This design was run with modified .lib files in place of the original ASAP7 PDK's. Gate delays, capacitances and power were changed (see the excerpt below), so these are not the results of the original ASAP7. The PDK's .lef, .gds and wire RC files are unchanged.

**src/rtl/fifo_pkg.sv**
```systemverilog
// fifo_pkg: shared defaults and types for the fifo_sync buffering block.
//   FIFO_DATA_WIDTH / FIFO_DEPTH : default width and depth.
//   fifo_status_t                : the registered flag bundle.
//   FIFO_STATUS_RST              : flag values held while in reset.
package fifo_pkg;

    localparam int FIFO_DATA_WIDTH = 8;
    localparam int FIFO_DEPTH      = 16;

    typedef struct packed {
        logic full;
        logic empty;
        logic almost_full;
        logic almost_empty;
    } fifo_status_t;

    localparam fifo_status_t FIFO_STATUS_RST = '{
        full:         1'b0,
        empty:        1'b1,
        almost_full:  1'b0,
        almost_empty: 1'b1
    };

endpackage : fifo_pkg

```
**src/rtl/fifo_mem.sv**
```systemverilog
// fifo_mem: simple dual-port register array, one write port and one
// registered read port.
//   clk, rst      : clock, asynchronous active-low reset (read register only)
//   we/waddr/wdata: write port, written on the rising edge when we=1
//   re/raddr      : read port, rdata loads mem[raddr] on the edge when re=1
//   rdata         : registered read data, holds its value when re=0
module fifo_mem #(
    parameter int DATA_WIDTH = 8,
    parameter int AW         = 4
) (
    input  logic                  clk,
    input  logic                  rst,
    input  logic                  we,
    input  logic [AW-1:0]         waddr,
    input  logic [DATA_WIDTH-1:0] wdata,
    input  logic                  re,
    input  logic [AW-1:0]         raddr,
    output logic [DATA_WIDTH-1:0] rdata
);

    logic [DATA_WIDTH-1:0] mem [2**AW];
    logic [DATA_WIDTH-1:0] rdata_d, rdata_q;

    // NOTE: the storage array has no reset; only the output register does.
    // Resetting the array would prevent mapping it onto RAM-style cells and
    // buys nothing, since the pointers make stale entries unreachable.
    always_ff @(posedge clk) begin
        if (we) begin
            mem[waddr] <= wdata;
        end
    end

    // NOTE: every signal written in an always_comb gets a value on every
    // path (here the hold value first), otherwise a latch is inferred.
    always_comb begin
        rdata_d = rdata_q;
        if (re) begin
            rdata_d = mem[raddr];
        end
    end

    // NOTE: sequential state uses non-blocking assignments so all flops
    // update together from pre-edge values, independent of block order.
    always_ff @(posedge clk or negedge rst) begin
        if (!rst) begin
            rdata_q <= '0;
        end else begin
            rdata_q <= rdata_d;
        end
    end

    assign rdata = rdata_q;

endmodule : fifo_mem

```
**src/rtl/fifo_sync.sv**
```systemverilog
// fifo_sync: parametrised single-clock FIFO with occupancy count,
// programmable almost-full/almost-empty thresholds, registered
// overflow/underflow pulses and sticky error capture.
//   clk, rst          : clock, asynchronous active-low reset
//   wr_en, wdata      : write request and data (accepted iff !full)
//   rd_en             : read request (accepted iff !empty)
//   clr_err           : clears err_sticky (a same-cycle set wins)
//   rdata             : registered read data, valid the cycle after the read
//   full, empty       : count == DEPTH / count == 0
//   almost_full/empty : count >= AF_THRESH / count <= AE_THRESH
//   count             : current occupancy
//   overflow/underflow: one-cycle pulse after a rejected write/read
//   err_sticky        : {underflow seen, overflow seen}
module fifo_sync
    import fifo_pkg::*;
#(
    parameter int  DATA_WIDTH = FIFO_DATA_WIDTH,
    parameter int  DEPTH      = FIFO_DEPTH,
    parameter int  AF_THRESH  = DEPTH - 2,
    parameter int  AE_THRESH  = 2,
    localparam int CW         = $clog2(DEPTH + 1)
) (
    input  logic                  clk,
    input  logic                  rst,
    input  logic                  wr_en,
    input  logic [DATA_WIDTH-1:0] wdata,
    input  logic                  rd_en,
    input  logic                  clr_err,
    output logic [DATA_WIDTH-1:0] rdata,
    output logic                  full,
    output logic                  empty,
    output logic                  almost_full,
    output logic                  almost_empty,
    output logic [CW-1:0]         count,
    output logic                  overflow,
    output logic                  underflow,
    output logic [1:0]            err_sticky
);

    localparam int AW = $clog2(DEPTH);
    // One extra pointer bit tells a full FIFO from an empty one when the
    // address bits are equal; pointers wrap modulo 2*DEPTH.
    localparam int PW = AW + 1;

    localparam logic [CW-1:0] DEPTH_C = CW'(DEPTH);
    localparam logic [CW-1:0] AF_C    = CW'(AF_THRESH);
    localparam logic [CW-1:0] AE_C    = CW'(AE_THRESH);

    logic [PW-1:0] wr_ptr_d, wr_ptr_q;
    logic [PW-1:0] rd_ptr_d, rd_ptr_q;
    logic [CW-1:0] count_d, count_q;
    fifo_status_t  status_d, status_q;
    logic          overflow_d, overflow_q;
    logic          underflow_d, underflow_q;
    logic [1:0]    err_d, err_q;
    logic          wr_acc, rd_acc;

    // Acceptance uses the registered flags only. This alone yields the
    // simultaneous-access rules: when full the read wins, when empty the
    // write wins, otherwise both go through.
    always_comb begin
        wr_acc = wr_en && !status_q.full;
        rd_acc = rd_en && !status_q.empty;

        wr_ptr_d = wr_ptr_q;
        rd_ptr_d = rd_ptr_q;
        if (wr_acc) wr_ptr_d = wr_ptr_q + PW'(1);
        if (rd_acc) rd_ptr_d = rd_ptr_q + PW'(1);

        count_d = count_q;
        case ({wr_acc, rd_acc})
            2'b10:   count_d = count_q + CW'(1);
            2'b01:   count_d = count_q - CW'(1);
            default: count_d = count_q;
        endcase

        // Flags derive from the next count so that they and count always
        // change on the same edge.
        status_d.full         = (count_d == DEPTH_C);
        status_d.empty        = (count_d == '0);
        status_d.almost_full  = (count_d >= AF_C);
        status_d.almost_empty = (count_d <= AE_C);

        overflow_d  = wr_en && status_q.full;
        underflow_d = rd_en && status_q.empty;

        // Clear first, then set, so a new error in the clearing cycle sticks.
        err_d = err_q;
        if (clr_err)     err_d = 2'b00;
        if (overflow_d)  err_d[0] = 1'b1;
        if (underflow_d) err_d[1] = 1'b1;
    end

    always_ff @(posedge clk or negedge rst) begin
        if (!rst) begin
            wr_ptr_q    <= '0;
            rd_ptr_q    <= '0;
            count_q     <= '0;
            status_q    <= FIFO_STATUS_RST;
            overflow_q  <= 1'b0;
            underflow_q <= 1'b0;
            err_q       <= 2'b00;
        end else begin
            wr_ptr_q    <= wr_ptr_d;
            rd_ptr_q    <= rd_ptr_d;
            count_q     <= count_d;
            status_q    <= status_d;
            overflow_q  <= overflow_d;
            underflow_q <= underflow_d;
            err_q       <= err_d;
        end
    end

    fifo_mem #(
        .DATA_WIDTH (DATA_WIDTH),
        .AW         (AW)
    ) u_mem (
        .clk   (clk),
        .rst   (rst),
        .we    (wr_acc),
        .waddr (wr_ptr_q[AW-1:0]),
        .wdata (wdata),
        .re    (rd_acc),
        .raddr (rd_ptr_q[AW-1:0]),
        .rdata (rdata)
    );

    assign full         = status_q.full;
    assign empty        = status_q.empty;
    assign almost_full  = status_q.almost_full;
    assign almost_empty = status_q.almost_empty;
    assign count        = count_q;
    assign overflow     = overflow_q;
    assign underflow    = underflow_q;
    assign err_sticky   = err_q;

endmodule : fifo_sync

```
**config.mk**
```make
export PLATFORM = asap7
export DESIGN_NAME = fifo_sync
export DESIGN_NICKNAME = d
export VERILOG_FILES = /design/src/rtl/fifo_pkg.sv /design/src/rtl/fifo_mem.sv /design/src/rtl/fifo_sync.sv
export SDC_FILE = /design/constraint.sdc
export NUM_CORES = 1
export LEC_CHECK = 0
export BC_NLDM_LIB_FILES = /design/modified/asap7sc7p5t_AO_RVT_FF_nldm_211120.lib /design/modified/asap7sc7p5t_INVBUF_RVT_FF_nldm_220122.lib /design/modified/asap7sc7p5t_OA_RVT_FF_nldm_211120.lib /design/modified/asap7sc7p5t_SIMPLE_RVT_FF_nldm_211120.lib /design/modified/asap7sc7p5t_SEQ_RVT_FF_nldm_220123.lib
export BUFFER_PORTS_ARGS = -buffer_cell BUFx2_ASAP7_75t_R
export CAP_MARGIN = 0
export CORE_UTILIZATION = 66
export CORNER = BC
export CTS_CLUSTER_SIZE = 12
export DETAILED_ROUTE_END_ITERATION = 10
export MAX_ROUTING_LAYER = M5
export PLACE_DENSITY = 0.87
export SLEW_MARGIN = 20
export SYNTH_ARGS = -nofsm -noshare
export SYNTH_HDL_FRONTEND = slang
export SYNTH_SLANG_ARGS = --single-unit
```
**constraint.sdc**
```tcl
# times in ps, capacitances in fF
create_clock -name clk -period 515 [get_ports clk]
set_input_delay 77.25 -clock clk [delete_from_list [all_inputs] [get_ports clk]]
set_output_delay 77.25 -clock clk [all_outputs]
set_load 2 [all_outputs]
```
**asap7_excerpts/config.mk**
```make
# Some lines of asap7/config.mk
# The design's config.mk overrides what is set with ?=.
export DONT_USE_CELLS          = *x1p*_ASAP7* *xp*_ASAP7*
export DONT_USE_CELLS          += SDF* ICG*
export PLACE_DENSITY ?= 0.60
export MIN_ROUTING_LAYER       ?= M2
export MIN_CLK_ROUTING_LAYER   ?= M4
export MAX_ROUTING_LAYER       ?= M7
```
**asap7_excerpts/tech.lef**
```lef
# Some lines of asap7/lef/asap7_tech_1x_201209.lef
LAYER M2
  TYPE ROUTING ;
  DIRECTION HORIZONTAL ;
  WIDTH 0.018 ;
  PITCH 0.045 0.036 ;
END M2
LAYER M3
  TYPE ROUTING ;
  DIRECTION VERTICAL ;
  PITCH 0.036 ;
  WIDTH 0.018 ;
END M3
LAYER M4
  TYPE ROUTING ;
  DIRECTION HORIZONTAL ;
  PITCH 0.048 ;
  WIDTH 0.024 ;
END M4
LAYER M5
  TYPE ROUTING ;
  DIRECTION VERTICAL ;
  PITCH 0.048 ;
  WIDTH 0.024 ;
END M5
LAYER M6
  TYPE ROUTING ;
  DIRECTION HORIZONTAL ;
  PITCH 0.064 ;
  WIDTH 0.032 ;
END M6
LAYER M7
  TYPE ROUTING ;
  DIRECTION VERTICAL ;
  PITCH 0.064 ;
  WIDTH 0.032 ;
  TYPE ROUTING ;
  DIRECTION VERTICAL ;
END M7
# Some lines of asap7/lef/asap7sc7p5t_28_R_1x_220121a.lef
SITE asap7sc7p5t
  CLASS CORE ;
  SIZE 0.054 BY 0.270 ;
END asap7sc7p5t
```
**asap7_excerpts/setRC.tcl**
```tcl
# Some lines of asap7/setRC.tcl
# Resistance in kohm and capacitance in fF, per um of wire. Final timing uses extracted values instead.
set_layer_rc -layer M2 -resistance 4.62311E-02 -capacitance 1.84542E-01
set_layer_rc -layer M3 -resistance 3.63251E-02 -capacitance 1.53955E-01
set_layer_rc -layer M4 -resistance 2.03083E-02 -capacitance 1.89434E-01
set_layer_rc -layer M5 -resistance 1.93005E-02 -capacitance 1.71593E-01
set_layer_rc -layer M6 -resistance 1.18619E-02 -capacitance 1.76146E-01
set_layer_rc -layer M7 -resistance 1.25311E-02 -capacitance 1.47030E-01
set_wire_rc -signal -resistance 3.23151E-02 -capacitance 1.73323E-01
set_wire_rc -clock -resistance 5.13971E-02 -capacitance 1.44549E-01
```
**asap7_excerpts/modified/cells.lib**
```liberty
/* modified .lib: these are not the original PDK's values */
/* Excerpt of the modified library that the flow read. It holds, for a selection of cell families,
   the type with the most instances after synthesis of run 1. It also covers part of the worst setup
   path after synthesis of run 1. Some of that path's arcs have their delay table, with only the
   index points near the path's slews and loads. Of an arc's conditions, only those that set its
   delay on the path are kept. The other tables are samples, cut to their first index points. Units
   and nominal conditions, the same in each file, are given once. Everything else is left out. */
/* /design/modified/asap7sc7p5t_AO_RVT_FF_nldm_211120.lib (modified) */
library (asap7sc7p5t_AO_RVT_FF_nldm_211120) {
  delay_model : table_lookup;
  capacitive_load_unit (1,ff);
  leakage_power_unit : "1pW";
  time_unit : "1ps";
  voltage_unit : "1V";
  input_threshold_pct_fall : 50;
  input_threshold_pct_rise : 50;
  nom_voltage : 0.77;
  output_threshold_pct_fall : 50;
  output_threshold_pct_rise : 50;
  slew_lower_threshold_pct_fall : 10;
  slew_lower_threshold_pct_rise : 10;
  slew_upper_threshold_pct_fall : 90;
  slew_upper_threshold_pct_rise : 90;
  lu_table_template (delay_template_7x7_x1) {
    variable_1 : input_net_transition;
    variable_2 : total_output_net_capacitance;
  }
  power_lut_template (power_template_7x7_x1) {
    variable_1 : input_transition_time;
    variable_2 : total_output_net_capacitance;
  }
  cell (AO21x1_ASAP7_75t_R) {
    area : 0.08748;
    leakage_power () {
      value : 100.879;
    }
    pin (Y) {
      direction : output;
      function : "(A1 * A2) + (B)";
      internal_power () {
        related_pin : "B";
        when : "(!A1 * !A2)";
        rise_power (power_template_7x7_x1) {
          index_1 ("5, 10");
          index_2 ("0.72, 1.44, 2.88");
          values ( \
            "0.155704, 0.163029, 0.169381", \
            "0.148228, 0.154255, 0.16083" \
          );
        }
      }
    }
    pin (A1) {
      direction : input;
      capacitance : 0.663409;
      rise_capacitance : 0.663409;
      fall_capacitance : 0.654409;
    }
    pin (A2) {
      direction : input;
      capacitance : 0.678565;
      rise_capacitance : 0.678565;
      fall_capacitance : 0.678381;
    }
    pin (B) {
      direction : input;
      capacitance : 0.678875;
      rise_capacitance : 0.670695;
      fall_capacitance : 0.678875;
    }
  }
  cell (AO31x2_ASAP7_75t_R) {
    area : 0.23328;
    pin (Y) {
      direction : output;
      function : "(A1 * A2 * A3) + (B)";
      timing () {
        related_pin : "B";
        timing_sense : positive_unate;
        timing_type : combinational;
        when : "(A1 * A2 * !A3)";
        cell_rise (delay_template_7x7_x1) {
          index_1 ("5, 10");
          index_2 ("1.44, 2.88");
          values ( \
            "21.4433, 25.0084", \
            "23.2155, 26.6578" \
          );
        }
      }
    }
    pin (A1) {
      direction : input;
      capacitance : 1.32317;
      rise_capacitance : 1.30566;
      fall_capacitance : 1.32317;
    }
    pin (A2) {
      direction : input;
      capacitance : 1.23871;
      rise_capacitance : 1.23871;
      fall_capacitance : 1.23695;
    }
    pin (A3) {
      direction : input;
      capacitance : 1.22793;
      rise_capacitance : 1.22793;
      fall_capacitance : 1.22625;
    }
    pin (B) {
      direction : input;
      capacitance : 1.06569;
      rise_capacitance : 1.06569;
      fall_capacitance : 1.06496;
    }
  }
}
/* /design/modified/asap7sc7p5t_INVBUF_RVT_FF_nldm_220122.lib (modified) */
library (asap7sc7p5t_INVBUF_RVT_FF_nldm_211120) {
  lu_table_template (delay_template_7x7_x1) {
    variable_1 : input_net_transition;
    variable_2 : total_output_net_capacitance;
  }
  cell (BUFx2_ASAP7_75t_R) {
    area : 0.0729;
    leakage_power () {
      value : 53.9267;
    }
    pin (Y) {
      direction : output;
      function : "A";
      timing () {
        related_pin : "A";
        timing_sense : positive_unate;
        timing_type : combinational;
        cell_rise (delay_template_7x7_x1) {
          index_1 ("5, 10");
          index_2 ("1.44, 2.88, 5.76");
          values ( \
            "10.0097, 11.8137, 15.0126", \
            "11.2125, 13.0119, 16.2127" \
          );
        }
      }
    }
    pin (A) {
      direction : input;
      capacitance : 0.565501;
      rise_capacitance : 0.565501;
      fall_capacitance : 0.565172;
    }
  }
  cell (INVx1_ASAP7_75t_R) {
    area : 0.04374;
    leakage_power () {
      value : 24.7883;
    }
    pin (Y) {
      direction : output;
      function : "!A";
    }
    pin (A) {
      direction : input;
      capacitance : 0.724739;
      rise_capacitance : 0.724699;
      fall_capacitance : 0.724739;
    }
  }
  cell (INVx2_ASAP7_75t_R) {
    area : 0.05832;
    pin (Y) {
      direction : output;
      function : "!A";
      timing () {
        related_pin : "A";
        timing_sense : negative_unate;
        timing_type : combinational;
        cell_rise (delay_template_7x7_x1) {
          index_1 ("5, 10");
          index_2 ("1.44, 2.88, 5.76");
          values ( \
            "5.18463, 7.24523, 11.3458", \
            "6.6541, 9.04103, 13.0702" \
          );
        }
      }
    }
    pin (A) {
      direction : input;
      capacitance : 1.39968;
      rise_capacitance : 1.39866;
      fall_capacitance : 1.39968;
    }
  }
}
/* /design/modified/asap7sc7p5t_OA_RVT_FF_nldm_211120.lib (modified) */
library (asap7sc7p5t_OA_RVT_FF_nldm_211120) {
  lu_table_template (delay_template_7x7_x1) {
    variable_1 : input_net_transition;
    variable_2 : total_output_net_capacitance;
  }
  cell (OA21x2_ASAP7_75t_R) {
    area : 0.10206;
    leakage_power () {
      value : 86.4269;
    }
    pin (Y) {
      direction : output;
      function : "(A1 * B) + (A2 * B)";
      timing () {
        related_pin : "A1";
        timing_sense : positive_unate;
        timing_type : combinational;
        cell_rise (delay_template_7x7_x1) {
          index_1 ("5, 10, 20");
          index_2 ("1.44, 2.88");
          values ( \
            "21.1453, 24.5666", \
            "23.1212, 26.5433", \
            "26.9093, 30.2962" \
          );
        }
      }
    }
    pin (A1) {
      direction : input;
      capacitance : 0.457584;
      rise_capacitance : 0.451489;
      fall_capacitance : 0.457584;
    }
    pin (A2) {
      direction : input;
      capacitance : 0.479883;
      rise_capacitance : 0.479883;
      fall_capacitance : 0.479832;
    }
    pin (B) {
      direction : input;
      capacitance : 0.470878;
      rise_capacitance : 0.470878;
      fall_capacitance : 0.465646;
    }
  }
}
/* /design/modified/asap7sc7p5t_SIMPLE_RVT_FF_nldm_211120.lib (modified) */
library (asap7sc7p5t_SIMPLE_RVT_FF_nldm_250407) {
  lu_table_template (delay_template_7x7) {
    variable_1 : input_net_transition;
    variable_2 : total_output_net_capacitance;
  }
  power_lut_template (power_template_7x7) {
    variable_1 : input_transition_time;
    variable_2 : total_output_net_capacitance;
  }
  cell (AND3x1_ASAP7_75t_R) {
    area : 0.08748;
    cell_leakage_power : 48.3617;
    leakage_power () {
      value : 48.3617;
    }
    pin (Y) {
      direction : output;
      function : "(A * B * C)";
      timing () {
        related_pin : "B";
        timing_sense : positive_unate;
        timing_type : combinational;
        cell_rise (delay_template_7x7) {
          index_1 ("40, 80, 160");
          index_2 ("0.72, 1.44");
          values ( \
            "19.606, 21.966", \
            "23.0846, 25.4915", \
            "27.9598, 30.5232" \
          );
        }
      }
    }
    pin (A) {
      direction : input;
      capacitance : 0.489991;
      rise_capacitance : 0.489316;
      fall_capacitance : 0.489991;
    }
    pin (B) {
      direction : input;
      capacitance : 0.459335;
      rise_capacitance : 0.459335;
      fall_capacitance : 0.450957;
    }
    pin (C) {
      direction : input;
      capacitance : 0.484063;
      rise_capacitance : 0.484063;
      fall_capacitance : 0.475108;
    }
  }
  cell (FAx1_ASAP7_75t_R) {
    area : 0.20412;
    cell_leakage_power : 93.0752;
    leakage_power () {
      value : 93.0752;
    }
    pin (CON) {
      direction : output;
      function : "(!A * !B) + (!A * !CI) + (!B * !CI)";
      timing () {
        related_pin : "CI";
        timing_sense : negative_unate;
        timing_type : combinational;
        when : "(!A * B)";
        cell_rise (delay_template_7x7) {
          index_1 ("10, 20, 40");
          index_2 ("0.72, 1.44, 2.88");
          values ( \
            "15.0492, 18.9956, 26.6974", \
            "18.1617, 22.0904, 29.8003", \
            "23.268, 28.0453, 36.2137" \
          );
        }
      }
    }
    pin (SN) {
      direction : output;
      function : "(A * B * !CI) + (A * !B * CI) + (!A * B * CI) + (!A * !B * !CI)";
    }
    pin (A) {
      direction : input;
      capacitance : 2.00241;
      rise_capacitance : 2.00241;
      fall_capacitance : 2.00057;
    }
    pin (B) {
      direction : input;
      capacitance : 2.19714;
      rise_capacitance : 2.19394;
      fall_capacitance : 2.19714;
    }
    pin (CI) {
      direction : input;
      capacitance : 1.61826;
      rise_capacitance : 1.61606;
      fall_capacitance : 1.61826;
    }
  }
  cell (NAND2x1_ASAP7_75t_R) {
    area : 0.08748;
    cell_leakage_power : 45.2741;
    leakage_power () {
      value : 45.2741;
    }
    pin (Y) {
      direction : output;
      function : "(!A) + (!B)";
      internal_power () {
        related_pin : "B";
        rise_power (power_template_7x7) {
          index_1 ("5, 10, 20");
          index_2 ("0.72, 1.44");
          values ( \
            "0.347049, 0.379437", \
            "0.316529, 0.344629", \
            "0.30574, 0.32255" \
          );
        }
      }
    }
    pin (A) {
      direction : input;
      capacitance : 0.776866;
      rise_capacitance : 0.776866;
      fall_capacitance : 0.752623;
    }
    pin (B) {
      direction : input;
      capacitance : 0.777996;
      rise_capacitance : 0.776837;
      fall_capacitance : 0.777996;
    }
  }
  cell (NAND2x2_ASAP7_75t_R) {
    area : 0.1458;
    pin (Y) {
      direction : output;
      function : "(!A) + (!B)";
      timing () {
        related_pin : "A";
        timing_sense : negative_unate;
        timing_type : combinational;
        cell_rise (delay_template_7x7) {
          index_1 ("5, 10");
          index_2 ("5.76, 11.52");
          values ( \
            "16.3636, 25.6039", \
            "18.3839, 27.6526" \
          );
        }
      }
    }
    pin (A) {
      direction : input;
      capacitance : 1.51134;
      rise_capacitance : 1.51134;
      fall_capacitance : 1.46606;
    }
    pin (B) {
      direction : input;
      capacitance : 1.59967;
      rise_capacitance : 1.59692;
      fall_capacitance : 1.59967;
    }
  }
  cell (NOR2x1_ASAP7_75t_R) {
    area : 0.08748;
    cell_leakage_power : 59.176;
    leakage_power () {
      value : 59.176;
    }
    pin (Y) {
      direction : output;
      function : "(!A * !B)";
    }
    pin (A) {
      direction : input;
      capacitance : 0.871552;
      rise_capacitance : 0.8422;
      fall_capacitance : 0.871552;
    }
    pin (B) {
      direction : input;
      capacitance : 0.883352;
      rise_capacitance : 0.883352;
      fall_capacitance : 0.881784;
    }
  }
  cell (NOR2x2_ASAP7_75t_R) {
    area : 0.1458;
    pin (Y) {
      direction : output;
      function : "(!A * !B)";
      timing () {
        related_pin : "A";
        timing_sense : negative_unate;
        timing_type : combinational;
        cell_fall (delay_template_7x7) {
          index_1 ("20, 40");
          index_2 ("1.44, 2.88, 5.76");
          values ( \
            "13.9303, 16.926, 21.9543", \
            "17.9108, 21.8511, 28.3754" \
          );
        }
      }
    }
    pin (A) {
      direction : input;
      capacitance : 1.68665;
      rise_capacitance : 1.63102;
      fall_capacitance : 1.68665;
    }
    pin (B) {
      direction : input;
      capacitance : 1.78126;
      rise_capacitance : 1.78126;
      fall_capacitance : 1.77789;
    }
  }
  cell (OR4x1_ASAP7_75t_R) {
    area : 0.10206;
    cell_leakage_power : 92.8745;
    leakage_power () {
      value : 92.8745;
    }
    pin (Y) {
      direction : output;
      function : "(A) + (B) + (C) + (D)";
      timing () {
        related_pin : "A";
        timing_sense : positive_unate;
        timing_type : combinational;
        cell_rise (delay_template_7x7) {
          index_1 ("5, 10");
          index_2 ("0.72, 1.44");
          values ( \
            "8.55874, 10.3259", \
            "9.78163, 11.5509" \
          );
        }
      }
    }
    pin (A) {
      direction : input;
      capacitance : 0.624084;
      rise_capacitance : 0.624084;
      fall_capacitance : 0.622611;
    }
    pin (B) {
      direction : input;
      capacitance : 0.582963;
      rise_capacitance : 0.572037;
      fall_capacitance : 0.582963;
    }
    pin (C) {
      direction : input;
      capacitance : 0.581717;
      rise_capacitance : 0.569683;
      fall_capacitance : 0.581717;
    }
    pin (D) {
      direction : input;
      capacitance : 0.598921;
      rise_capacitance : 0.585836;
      fall_capacitance : 0.598921;
    }
  }
  cell (TIEHIx1_ASAP7_75t_R) {
    area : 0.04374;
    cell_leakage_power : 1.03782;
    leakage_power () {
      value : 1.03782;
    }
    pin (H) {
      direction : output;
      function : "1";
    }
  }
  cell (XNOR2x2_ASAP7_75t_R) {
    area : 0.16038;
    cell_leakage_power : 180.607;
    leakage_power () {
      value : 180.607;
    }
    pin (Y) {
      direction : output;
      function : "(A * B) + (!A * !B)";
      timing () {
        related_pin : "B";
        timing_sense : negative_unate;
        timing_type : combinational;
        when : "!A";
        cell_fall (delay_template_7x7) {
          index_1 ("5, 10, 20, 40");
          index_2 ("1.44, 2.88");
          values ( \
            "21.1216, 23.353", \
            "22.1537, 24.3807", \
            "23.7965, 26.0247", \
            "26.0694, 28.2771" \
          );
        }
      }
    }
    pin (A) {
      direction : input;
      capacitance : 0.974016;
      rise_capacitance : 0.968247;
      fall_capacitance : 0.974016;
    }
    pin (B) {
      direction : input;
      capacitance : 0.912906;
      rise_capacitance : 0.912906;
      fall_capacitance : 0.826395;
    }
  }
}
/* /design/modified/asap7sc7p5t_SEQ_RVT_FF_nldm_220123.lib (modified) */
library (asap7sc7p5t_SEQ_RVT_FF_nldm_220123) {
  lu_table_template (delay_template_7x7) {
    variable_1 : input_net_transition;
    variable_2 : total_output_net_capacitance;
  }
  power_lut_template (passive_power_template_7x1) {
    variable_1 : input_transition_time;
  }
  cell (DFFHQNx1_ASAP7_75t_R) {
    area : 0.2916;
    leakage_power () {
      value : 189.879;
    }
    pin (QN) {
      direction : output;
      function : "IQN";
      timing () {
        related_pin : "CLK";
        timing_sense : non_unate;
        timing_type : rising_edge;
        cell_rise (delay_template_7x7) {
          index_1 ("5, 10");
          index_2 ("0.72, 1.44, 2.88");
          values ( \
            "42.8687, 47.0995, 54.0168", \
            "44.8663, 49.0465, 55.9717" \
          );
        }
      }
    }
    pin (CLK) {
      direction : input;
      capacitance : 0.469809;
      rise_capacitance : 0.465704;
      fall_capacitance : 0.469809;
      internal_power () {
        when : "(!D * !QN)";
        fall_power (passive_power_template_7x1) {
          index_1 ("5, 10, 20");
          values ( \
            "0.788333, 0.78197, 0.776306" \
          );
        }
      }
    }
    pin (D) {
      direction : input;
      capacitance : 0.559215;
      rise_capacitance : 0.559215;
      fall_capacitance : 0.55733;
    }
    ff (IQN,IQNN) {
      clocked_on : "CLK";
      next_state : "!D";
    }
  }
}
```
(results with the modified .lib)
# ---- Word level (Yosys, flattened, before mapping)
# Memories as Yosys holds them, arrays and structs flattened. A register that Yosys moved wholly into a read port is not among the register bits.
# Cells that the tools add are included.
dict set report op_classes {
  n_eq_ne 3
  mux 6
  n_reduce_logical 10
  n_shift 0
  addsub 4
  magnitude_cmp 2
  div 0
  bitwise 0
  multipliers 0
}
# operator n
set op_table {}
lappend op_table {{5-bit by 1-bit adder with 5-bit output, second input constant} 3}
lappend op_table {{5-bit case mux with 2 select lines} 1}
lappend op_table {{5-bit == test, second input constant} 1}
lappend op_table {{5-bit by 4-bit greater-or-equal comparator with 1-bit output, second input constant} 1}
lappend op_table {{5-bit by 2-bit less-or-equal comparator with 1-bit output, second input constant} 1}
lappend op_table {{5-bit zero test} 1}
lappend op_table {{5-bit by 1-bit subtractor with 5-bit output, second input constant} 1}
lappend op_table {{1-bit logical AND} 4}
lappend op_table {{1-bit 2-to-1 mux} 4}
lappend op_table {{2-bit nonzero test} 2}
lappend op_table {{1-bit zero test} 3}
lappend op_table {{2-bit by 1-bit == test with 1-bit output, second input constant} 1}
lappend op_table {{2-bit == test, second input constant} 1}
lappend op_table {{2-bit 2-to-1 mux} 1}
dict set report word_totals {
  out_inout_bits 21
  mem_bits_ro 0
  memories 1
  ramBits 128
  latchBits 0
  regBits 23
  input_bits 13
}
# name depth width rd rd_ports_with_merged_regs write_ports line_no
set memory_table {}
lappend memory_table {u_mem.mem 16 8 1 1 1 fifo_mem.sv:21} ;# logic [DATA_WIDTH-1:0] mem [2**AW];

# ---- Depth between registers and ports, before layout
# Gate-level depths: netlist of run 1.
dict set report logic_depth {
  word_depth 5
  mapped_depth 9
  mapped_depth_nobuf 9
}

# ---- By module
# A second synthesis of run 1 with hierarchy kept.
dict set report unflattened {
  cells_unflattened 804
  area_unflattened_um2 105.093
}
# mod n_inst seq_area_each_um2 cells_per_inst area_each_um2
set by_module_without_submodules {}
lappend by_module_without_submodules {fifo_mem 1 40.357 706 90.192}
lappend by_module_without_submodules {fifo_sync 1 7.961 98 14.901}

# ---- Least setup slack after synthesis of run 1
# No wires, ideal clock.
dict set report synth_timing {
  path_type {input port to flip-flop}
  startpoint {input port rd_en}
  endpoint {register status_q, in the netlist almost_full}
  path_slack_ps 261.7
  stages 8
  t_arrival_ps 234.4
  setup_ps 18.9
  path_cell_list {NAND2x2 > NOR2x2 > FAx1 > AND3x1 > AO22x1 > XNOR2x2 > INVx2 > AO31x2}
}
# element line_no
set synth_rtl {}
lappend synth_rtl {{from (decl)} fifo_sync.sv:27} ;# input logic rd_en,
lappend synth_rtl {{to (signal assigned)} fifo_sync.sv:107} ;# status_q <= status_d;
lappend synth_rtl {{to (decl)} fifo_sync.sv:52} ;# fifo_status_t status_d, status_q;

# ---- The excerpt's cells in the synthesized netlist of run 1
# cell n total_area_um2
set synth_cells_by_type {}
lappend synth_cells_by_type {DFFHQNx1 128 37.325}
lappend synth_cells_by_type {NAND2x1 126 11.022}
lappend synth_cells_by_type {INVx1 97 4.243}
lappend synth_cells_by_type {AO21x1 94 8.223}
lappend synth_cells_by_type {OA21x2 69 7.042}
lappend synth_cells_by_type {BUFx2 54 3.937}
lappend synth_cells_by_type {NOR2x1 49 4.287}
lappend synth_cells_by_type {AND3x1 31 2.712}
lappend synth_cells_by_type {OR4x1 17 1.735}
lappend synth_cells_by_type {XNOR2x2 9 1.443}
lappend synth_cells_by_type {INVx2 3 0.175}
lappend synth_cells_by_type {AO31x2 1 0.233}
lappend synth_cells_by_type {FAx1 1 0.204}
lappend synth_cells_by_type {NAND2x2 1 0.146}
lappend synth_cells_by_type {NOR2x2 1 0.146}
lappend synth_cells_by_type {TIEHIx1 1 0.044}
lappend synth_cells_by_type {{types not in the excerpt (12)} 138 22.934}
lappend synth_cells_by_type {{all cells} 820 105.851}

# ---- Cell delays on the worst setup path before layout of run 1
# No wires, ideal clock.
dict set report synth_launch {
  path_type {input port to flip-flop}
  port_arrival_ps 77.2
}
# cell pins edges in_slew_ps fanout load_fF arc_delay_ps out_arrival_ps
set synth_path_arcs {}
lappend synth_path_arcs {NAND2x2 {A -> Y} {fall -> rise} 0.0 8 5.77 14.4 91.6}
lappend synth_path_arcs {NOR2x2 {A -> Y} {rise -> fall} 29.8 4 3.18 19.9 111.6}
lappend synth_path_arcs {FAx1 {CI -> CON} {fall -> rise} 22.3 4 2.69 29.5 141.1}
lappend synth_path_arcs {AND3x1 {B -> Y} {rise -> rise} 48.6 1 0.48 19.6 160.6}
lappend synth_path_arcs {AO22x1 {A2 -> Y} {rise -> rise} 7.5 1 0.91 21.5 182.2}
lappend synth_path_arcs {XNOR2x2 {B -> Y} {rise -> fall} 12.7 3 2.30 23.9 206.1}
lappend synth_path_arcs {INVx2 {A -> Y} {fall -> rise} 9.3 3 2.09 7.5 213.6}
lappend synth_path_arcs {AO31x2 {B -> Y} {rise -> rise} 9.2 1 0.56 20.8 234.4}
dict set report synth_path_end {
  t_arrival_ps 234.4
  t_required_ps 496.1
  path_slack_ps 261.7
}

(results with the modified .lib)
==> impl_metrics.tcl, run 1 <==
set metrics [dict create \
    p_comb_share_pct 40.8 \
    die_h_um 14.7 \
    core_area_um2 157 \
    leakagePower_nw 64.7 \
    fmax_mhz 3470 \
    grt_start_max_net_pins 51 \
    ios 34 \
    maxCapViolations 0 \
    cts_inserted_buffers 17 \
    seq_area_um2 48.3 \
    pwr-share-seq_pct 43.2 \
    fin_crit_sh_pct 55.9 \
    crit_required_ps 554 \
    drive_above_1_share_pct 27.3 \
    grt_pass1_wl_um 3180 \
    slew-limit-headroom_pct 52.7 \
    hold_class "in2async" \
    tns_ps 0 \
    rsz0062_at_grt "no" \
    slowest_stage "DFFASRHQNx1" \
    clk_pin_slew_ps 9 \
    vias 7044 \
    fin_crit_ps 288 \
    clockPowerShare_pct 16.0 \
    ys_seq_area_share_pct 45.6 \
    grt_use_total_pct 15.3 \
    cp_max_fo 44 \
    cts_setup_buffers 0 \
    worstPathCellList "BUFx3 > NAND2x1 > OA211x2 > AO21x1 > OR4x1 > OA211x2" \
    end_kind "flip-flop" \
    power_density_nw_per_um2 22200 \
    dp_hpwl_um 1360 \
    layout_common_cells "DFFHQNx1, NAND2x1, INVx1" \
    worst_pin_slew_ps 151 \
    power_switching_mw 0.777 \
    antenna_left 0 \
    cp_common_cell "OA211x2" \
    dieArea_um2 215 \
    tritoncts "done" \
    initial_core_util_pct 67.4 \
    avgRoutedWirePerCell_um 2.12 \
    viasPerCell 7.46 \
    yosysWarnings 1 \
    avgSynthCellArea_um2 0.129 \
    htreeDepth 4 \
    drt_iter0_markers 276 \
    critPathKind "reg2reg" \
    placed_area_um2 107 \
    layout.nets 853 \
    fillers 757 \
    cp_slowest_stage_delay_ps 102 \
    hold_buffers 0 \
    gr-total-overflow 0 \
    io_buffers 33 \
    multiInputGateArea_um2 48.1 \
    final_area_um2 113 \
    cts.sinks 157 \
    synth_cells 820 \
    clk_latency_ps 48 \
    final_common_cell "DFFHQNx1" \
    arrival_ps 327 \
    first_pass_iters 4 \
    ys_ff_latch 157 \
    antennaDiodeCount 0 \
    clk_path_buf_depth 2 \
    cp-start-kind "flip-flop" \
    setup_violations 0 \
    skew_ps 3.33 \
    ir_drop_mv 5.69 \
    internal-power_mw 1.72 \
    routabilityCongestion 0.644 \
    die-width_um 14.7 \
    synth_cell_types 28 \
    cts_root_buf "BUFx4" \
    wl_um 2000 \
    outcome "completed" \
    syn_to_final_growth_pct 6.47 \
    grt_pass1_vias 6414 \
    rows 46 \
    drv_slew 0 \
    synth_area_um2 106 \
    p_sw_share_pct 31.1 \
    hold_violations 0 \
    ctsResizeCount 0 \
    drc 0 \
]
sequential cells by signal, indices dropped and copies added (netlist names):
signal and cells:
almost_empty 1, almost_full 1, count 5, empty 1, err_sticky 2, full 1
overflow 1, rd_ptr_q 4, u_mem.mem 128, u_mem.rdata 8, underflow 1, wr_ptr_q 4
synth_stat cells:
cell type	n	area share, %
OR4x1	17	1.6
XNOR2x2	9	1.4
OR3x1	6	0.50
OA21x2	69	6.7
FAx1	1	0.19
OR2x2	3	0.25
BUFx6f	2	0.28
AND3x1	31	2.6
BUFx2	54	3.7
OAI21x1	2	0.22
INVx2	3	0.17
NOR2x2	1	0.14
AO31x2	1	0.22
INVx1	97	4.0
TIEHIx1	1	0.041
AO22x1	3	0.37
OA211x2	64	7.1
BUFx3	8	0.66
DFFASRHQNx1	29	10
AND4x1	7	0.67
XOR2x2	1	0.15
NOR2x1	49	4.0
NAND2x1	126	10
NAND2x2	1	0.14
AND2x2	12	0.99
AND2x4	1	0.14
DFFHQNx1	128	35
AO21x1	94	7.8
through the flow:
| step | total power [mW] | util, % | worst slack (ps) | hold WS [ps] | std cells |
|---|---|---|---|---|---|
| CTS | 2.49 | 71.8 | 231 | 29.9 | 944 |
| global placement | 2.07 | 68.5 | 221 | 55.5 | 912 |
| global route | 2.56 | 71.8 | 221 | 25.6 | 944 |
| finish | 2.50 | 71.8 | 227 | 28.3 | 944 |
| floorplan | 2.00 | - | 262 | 44.5 | 848 |
| detailed placement | 2.09 | 68.5 | 213 | 55.9 | 912 |
path summary, 6_finish.rpt:
kind                                           start                    endpoint  slack, ps  depth (start not counted)
hold / removal                                   rst          count[0]$_DFF_PN0_         28                          1
max in group asynchronous                        rst      almost_empty$_DFF_PN1_        439                          1
min in group clk                               wr_en          overflow$_DFF_PN0_         38                          2
setup reg to reg             rd_ptr_q[0]$_DFFE_PN0P_  u_mem.rdata[6]$_DFFE_PN0P_        227                          6
hold reg to reg            u_mem.mem[1][1]$_DFFE_PP_   u_mem.mem[1][1]$_DFFE_PP_         57                          2
setup / recovery             rd_ptr_q[0]$_DFFE_PN0P_  u_mem.rdata[6]$_DFFE_PN0P_        227                          6
layout make-up:
cell class / instances / share of cell area (%)
sequential: 157 / 42.9
multi-input combinational: 498 / 42.7
tie: 29 / 1.13
tap: 92 / 2.38
inverter: 100 / 3.92
clock buffer: 24 / 4.11
clock inverter: 8 / 0.505
timing repair buffer: 36 / 2.37
power by group through the flow:
stage / Clock [mW] / Combinational, mW / Sequential, mW
5_1_grt: 0.414 / 1.06 / 1.09
3_5_place_dp: 0 / 1.01 / 1.09
6_report: 0.400 / 1.02 / 1.08
3_3_place_gp: 0 / 0.987 / 1.09
4_1_cts: 0.400 / 1.01 / 1.08
2_1_floorplan: 0 / 0.934 / 1.07
metal layers:
metal  global-route usage (%)  up-vias  routed length, um
M1                          -     2699                  -
M2                       27.3     3837                698
M3                       23.7      453                997
M4                       3.61       55                251
M5                       2.89        0                 54
M6                          -        0                  0
M7                          -        -                  0
logic make-up (layout without fill, tap and decap cells):
group | after synthesis | in the layout | synth area share [%]
fa+ha+maj | 1 | 1 | 0.193
buf+inv | 164 | 168 | 8.83
simple gates | 254 | 254 | 21.5
other cells | 1 | 29 | 0.0413
flops | 157 | 157 | 45.6
xor+xnor | 10 | 10 | 1.52
compound gates | 233 | 233 | 22.3
worst max-delay path: cells and delay by family (launching register included):
kind / cells / cell delay (ps)
flip-flops: 1 / 102
AO/OA/AOI/OAI: 3 / 99
buffers and inverters: 1 / 38
AND/OR/NAND/NOR: 2 / 30
Power figures use the tool's default switching activity.
==> run 2, diff against run 1 <==
- ABC_AREA: not set -> 1
- CORE_UTILIZATION: 66 -> 56
- PLACE_DENSITY: 0.87 -> 0.78
- clock period: 515 -> 245 ps (I/O delays scaled with it)
(results with the modified .lib)
==> impl_metrics.tcl, run 2 <==
set metrics [dict create \
    cts_root_buf "BUFx4" \
    setup_slack_ps -20.6 \
    cp_num_buf_inv 1 \
    yosysWarnings 1 \
    leakagePower_nw 73.0 \
    p_total_mw 5.95 \
    clk_path_buf_depth 2 \
    grt_pass1_wl_um 3190 \
    fin_util_pct 61.6 \
    synth_compound_area_share_pct 17.7 \
    slowest_stage "DFFASRHQNx1" \
    fmax_mhz 3770 \
    end_kind "flip-flop" \
    synth_commonest_cells "NOR2x1, AO21x1, DFFHQNx1" \
    cp_top_family "simple AND/OR/NAND/NOR gates" \
    grt_start_max_net_pins 67 \
    cp_common_cell "NAND2x1" \
    final_common_cell "NOR2x1" \
    rsz0062_at_grt "no" \
    arrival_ps 293 \
    synthFlopType "DFFHQNx1" \
    ir_drop_mv 13.4 \
    wl_m4_um 171 \
    critPathKind "reg2reg" \
    route.m3.wl_um 924 \
    viasPerCell 6.95 \
    layout.nets 904 \
    final_area_um2 123 \
    synth_cell_types 33 \
    synth_area_um2 114 \
    synth_comb_area_leader "simple AND/OR/NAND/NOR gates" \
    outcome "finished with violations" \
    io_buffers 33 \
    htreeDepth 4 \
    setup_violations 8 \
    die_h_um 16.3 \
    maxCapViolations 0 \
    dp_hpwl_um 1270 \
    vias 6993 \
    gr-total-overflow 0 \
    synth_top_area_share_pct 32.6 \
    skew_ps 3.49 \
    ios 34 \
    synth_cells 847 \
    cp_max_fo 66 \
    ys_seq_area_share_pct 42.2 \
    fin_crit_sh_pct 108 \
    antenna_left 0 \
    wl_m2_um 842 \
    largest_reg_flops 128 \
    cts.sinks 157 \
    cts_inserted_buffers 17 \
    worst_pin_slew_ps 177 \
    tns_ps -103 \
    grt_pass1_vias 6363 \
    grt_use_total_pct 12.3 \
    synth_xor_area_share_pct 2.25 \
    first_pass_iters 2 \
    tritoncts "done" \
    synth_adder_area_share_pct 0.178 \
    cp-start-kind "flip-flop" \
    core_area_um2 200 \
    dieArea_um2 266 \
    power_density_nw_per_um2 48200 \
    initial_core_util_pct 57.2 \
    worstPathCellList "BUFx24 > AOI21x1 > NAND2x1 > NAND3x1 > AND3x1 > OAI21x1 > NAND2x1" \
    yosysTopAreaCell "DFFHQNx1" \
    placed_area_um2 118 \
    violations "setup timing" \
    layout_common_cells "NOR2x1, AO21x1, DFFHQNx1" \
    rows 52 \
    crit_required_ps 272 \
    clk_pin_slew_ps 9 \
    avgSynthCellArea_um2 0.135 \
    drc 0 \
    synth-simple-area-share_pct 32.3 \
    synth_most_common_cell "NOR2x1" \
    clk_latency_ps 47 \
    avgRoutedWirePerCell_um 1.97 \
    ys_ff_latch 157 \
    synth.area.top_cells "DFFHQNx1, NOR2x1, AO21x1, DFFASRHQNx1, NAND2x1" \
    fin_crit_ps 266 \
    drive_above_1_share_pct 14.4 \
    antennaDiodeCount 0 \
    die-width_um 16.3 \
    routabilityCongestion 0.580 \
    syn_to_final_growth_pct 7.80 \
    cp_slowest_stage_delay_ps 59 \
    top_register "u_mem.mem" \
    slew-limit-headroom_pct 44.6 \
    wl_um 1980 \
    hold_class "in2async" \
    drv_slew 0 \
    drt_iter0_markers 122 \
    dp_worst_setup_slack_ps 10.1 \
    async_reset_ff_share_pct 18.5 \
    hold_violations 0 \
]
## run 2: changes by cell type after synthesis, moves of 32 or more
cell,change
OA21x2,-68
NAND3x1,+33
NOR2x1,+146
AO21x1,+35
OAI21x1,+40
AOI21x1,+32
OA211x2,-64
INVx1,-65
## run 2: cells by family (layout without fill, tap and decap cells)
family / Yosys count / after routing
AND/OR/NAND/NOR: 380 / 380
AO/OA/AOI/OAI: 206 / 206
flip-flops: 157 / 157
buffers and inverters: 86 / 113
XOR/XNOR: 16 / 16
adder cells (fa/ha/maj): 1 / 1
other: 1 / 29
## run 2: final timing paths
path,endpoint,start,slack [ps],cells past startpoint
min in group clk,err_sticky[1]$_DFFE_PN0P_,clr_err,6,3
worst max register to register,u_mem.rdata[3]$_DFFE_PN0P_,rd_ptr_q[1]$_DFFE_PN0P_,-21,7
worst min-delay path,count[4]$_DFF_PN0_,rst,4,3
worst max-delay path,u_mem.rdata[3]$_DFFE_PN0P_,rd_ptr_q[1]$_DFFE_PN0P_,-21,7
worst min register to register,err_sticky[0]$_DFFE_PN0P_,err_sticky[0]$_DFFE_PN0P_,61,2
max in group asynchronous,u_mem.rdata[5]$_DFFE_PN0P_,rst,198,4
## run 2: metal layers
| metal | vias up | track usage, % | part of all wire, % |
|---|---|---|---|
| M7 | - | - | 0 |
| M6 | 0 | - | 0 |
| M5 | 0 | 2.28 | 1.9 |
| M4 | 34 | 2.09 | 8.6 |
| M3 | 302 | 17.9 | 47 |
| M2 | 3869 | 24.0 | 43 |
| M1 | 2788 | - | - |
## run 2: layout make-up
class	instances	area, um^2
inverters	34	1.56
clock buffers	27	4.83
flip-flops and latches	157	48.3
multi-input cells	603	59.9
fillers	1034	76.8
well taps	104	3.03
tie cells	29	1.27
repair buffers	48	4.18
clock inverters	4	0.277
## run 2: worst reg2reg max path, delay by kind of cell (launching register included)
family	cells	stage delay (ps)
AO/OA/AOI/OAI	2	101
flip-flops	1	59
AND/OR/NAND/NOR	4	66
buffers and inverters	1	22
## run 2: power breakdown
group | internal, mW | switching (mW) | leakage (nW)
clock network | 0.488 | 0.339 | 2.89
registers | 2.03 | 0.371 | 28.8
logic | 1.38 | 1.34 | 41.3
total | 3.90 | 2.05 | 73.0
## run 2: repair_timing
item / CTS / global route
resized for setup: 0 / 0
hold endpoints to repair: 28 / 0
setup buffers: 0 / 0
hold buffers: 4 / 0
## run 2: through the flow
stage | cells | hold slack [ps]
floorplan | 875 | 3.99
global placement | 971 | 39.6
global route | 1006 | 3.20
CTS | 1006 | 4.83
finish | 1006 | 4.35
detailed placement | 971 | 39.4
==> run 3, diff against run 2 <==
- CELL_PAD_IN_SITES_DETAIL_PLACEMENT: not set -> 1
- CELL_PAD_IN_SITES_GLOBAL_PLACEMENT: not set -> 1
- CORE_UTILIZATION: 56 -> 45
- PLACE_DENSITY: 0.78 -> not set
- PLACE_DENSITY_LB_ADDON: not set -> 0.1
(results with the modified .lib)
==> impl_metrics.tcl, run 3 (synthesis gave the netlist of run 2 again) <==
set metrics [dict create \
    hold_violations 0 \
    cp_common_cell "OAI21x1" \
    layout_common_cells "NOR2x1, AO21x1, DFFHQNx1" \
    worst_pin_slew_ps 86.2 \
    power_switching_mw 2.12 \
    outcome "completed" \
    clockPowerShare_pct 14.7 \
    cts.sinks 157 \
    avgRoutedWirePerCell_um 2.25 \
    regToRegStartpoint "rd_ptr_q[0]$_DFFE_PN0P_" \
    r2r_cells 8 \
    arrival_ps 266 \
    reg2reg_to "u_mem.rdata[6]$_DFFE_PN0P_" \
    dieArea_um2 322 \
    skew_ps 5.31 \
    cp_num_buf_inv 2 \
    first_pass_iters 4 \
    rsz0062_at_grt "no" \
    cp-start-kind "flip-flop" \
    clk_path_buf_depth 2 \
    vias 7153 \
    layout.nets 911 \
    maxCapViolations 0 \
    fmax_mhz 4260 \
    drv_slew 0 \
    setup_slack_ps 10.1 \
    ctsResizeCount 0 \
    gr-total-overflow 0 \
    antenna_left 0 \
    viasPerCell 6.99 \
    leakagePower_nw 73.7 \
    setup_violations 0 \
    placed_area_um2 119 \
    htreeDepth 4 \
    dp_hpwl_um 1530 \
    tritoncts "done" \
    hold_slack_ps 4.94 \
    dp_worst_setup_slack_ps 3.69 \
    rows 58 \
    internal-power_mw 3.89 \
    drc 0 \
    die-width_um 17.9 \
    grt_start_max_net_pins 66 \
    grt_use_total_pct 11.5 \
    ios 34 \
    final_area_um2 125 \
    grt_pass1_wl_um 3610 \
    hold_class "in2async" \
    initial_core_util_pct 46.0 \
    stdcell_count 1024 \
    critPathKind "reg2reg" \
    cp_slowest_stage_delay_ps 66 \
    dp_cells 987 \
    clk_latency_ps 49 \
    fin_crit_sh_pct 95.9 \
    slew-limit-headroom_pct 73.0 \
    die_h_um 17.9 \
    syn_to_final_growth_pct 9.01 \
    ir_drop_mv 22.8 \
    p_comb_share_pct 45.4 \
    cp_max_fo 33 \
    antennaDiodeCount 0 \
    fin_util_pct 50.2 \
    seq_area_um2 48.3 \
    multiInputGateArea_um2 59.9 \
    end_kind "flip-flop" \
    cts_root_buf "BUFx4" \
    grt_pass1_vias 6795 \
    final_common_cell "NOR2x1" \
    power_density_nw_per_um2 48200 \
    slowest_stage "DFFASRHQNx1" \
    pwr-share-seq_pct 39.9 \
    crit_required_ps 276 \
    core_area_um2 249 \
    cts_inserted_buffers 17 \
    clk_pin_slew_ps 11 \
    wl_um 2310 \
    fin_crit_ps 235 \
    largest_reg_flops 128 \
    drt_iter0_markers 108 \
    fillers 1609 \
    drive_above_1_share_pct 15.0 \
    worstPathCellList "INVx2 > BUFx6f > NOR2x1 > OAI21x1 > NAND3x1 > AND3x1 > OAI21x1 > NAND2x1" \
    rrSetupSlack_ps 10 \
    cp_top_family "simple AND/OR/NAND/NOR gates" \
    routabilityCongestion 0.623 \
    top_register "u_mem.mem" \
    io_buffers 33 \
    p_sw_share_pct 35.3 \
]
[run 3: cell count changes in the layout (fill, tap and decap cells not counted), sizes merged]
cell / change
BUF: +4
INV: +2
[run 3: cell type report]
type	count	share of cell area, %
repair buffers	55	3.94
clock inverters	6	0.362
inverters	34	1.25
flip-flops and latches	157	38.7
well taps	116	2.71
multi-input cells	603	48.0
tie cells	29	1.02
clock buffers	24	3.97
[run 3: routing by layer]
layer  vias to the layer above  wire [um]  global-route usage [%]
M1                        2801          -                       -
M2                        4093       1030                    21.5
M3                         232       1120                    17.7
M4                          27        129                    2.29
M5                           0         28                    1.48
M6                           0          0                       -
M7                           -          0                       -
[run 3: power groups by stage]
stage	logic [mW]	registers, mW	clock network, mW
after global routing	2.87	2.43	0.924
after CTS	2.73	2.40	0.894
after floorplan	2.42	2.39	0
final	2.73	2.40	0.887
after detailed placement	2.72	2.43	0
after global placement	2.69	2.42	0
[run 3: stage by stage]
stage	power, mW	TNS [ps]
floorplan	4.80	-12.9
global placement	5.10	0
detailed placement	5.15	0
CTS	6.03	0
global route	6.22	0
finish	6.01	0
[run 3: worst register-to-register path, stage by stage, from the launching register on]
cell	delay [ps]
DFFASRHQNx1	66
INVx2	14
BUFx6f	15
NOR2x1	46
OAI21x1	14
NAND3x1	17
AND3x1	21
OAI21x1	12
NAND2x1	13
[run 3: worst max-delay path by stage]
stage / slack, ps / start / cells past startpoint / end
final: 10 / rd_ptr_q[0]$_DFFE_PN0P_ / 8 / u_mem.rdata[6]$_DFFE_PN0P_
after global routing: 0.7 / full$_DFF_PN0_ / 10 / empty$_DFF_PN1_
after detailed placement: 4 / empty$_DFF_PN1_ / 10 / empty$_DFF_PN1_
after floorplan: -4 / full$_DFF_PN0_ / 10 / almost_empty$_DFF_PN1_
after CTS: 3 / empty$_DFF_PN1_ / 10 / empty$_DFF_PN1_
after global placement: 11 / full$_DFF_PN0_ / 10 / empty$_DFF_PN1_
[run 3: timing repair]
| action | CTS | global route |
|---|---|---|
| hold buffers | 4 | 0 |
| setup buffers | 0 | 3 |
| hold endpoints to repair | 28 | 0 |
| endpoints found under the setup margin | 0 | 4 |
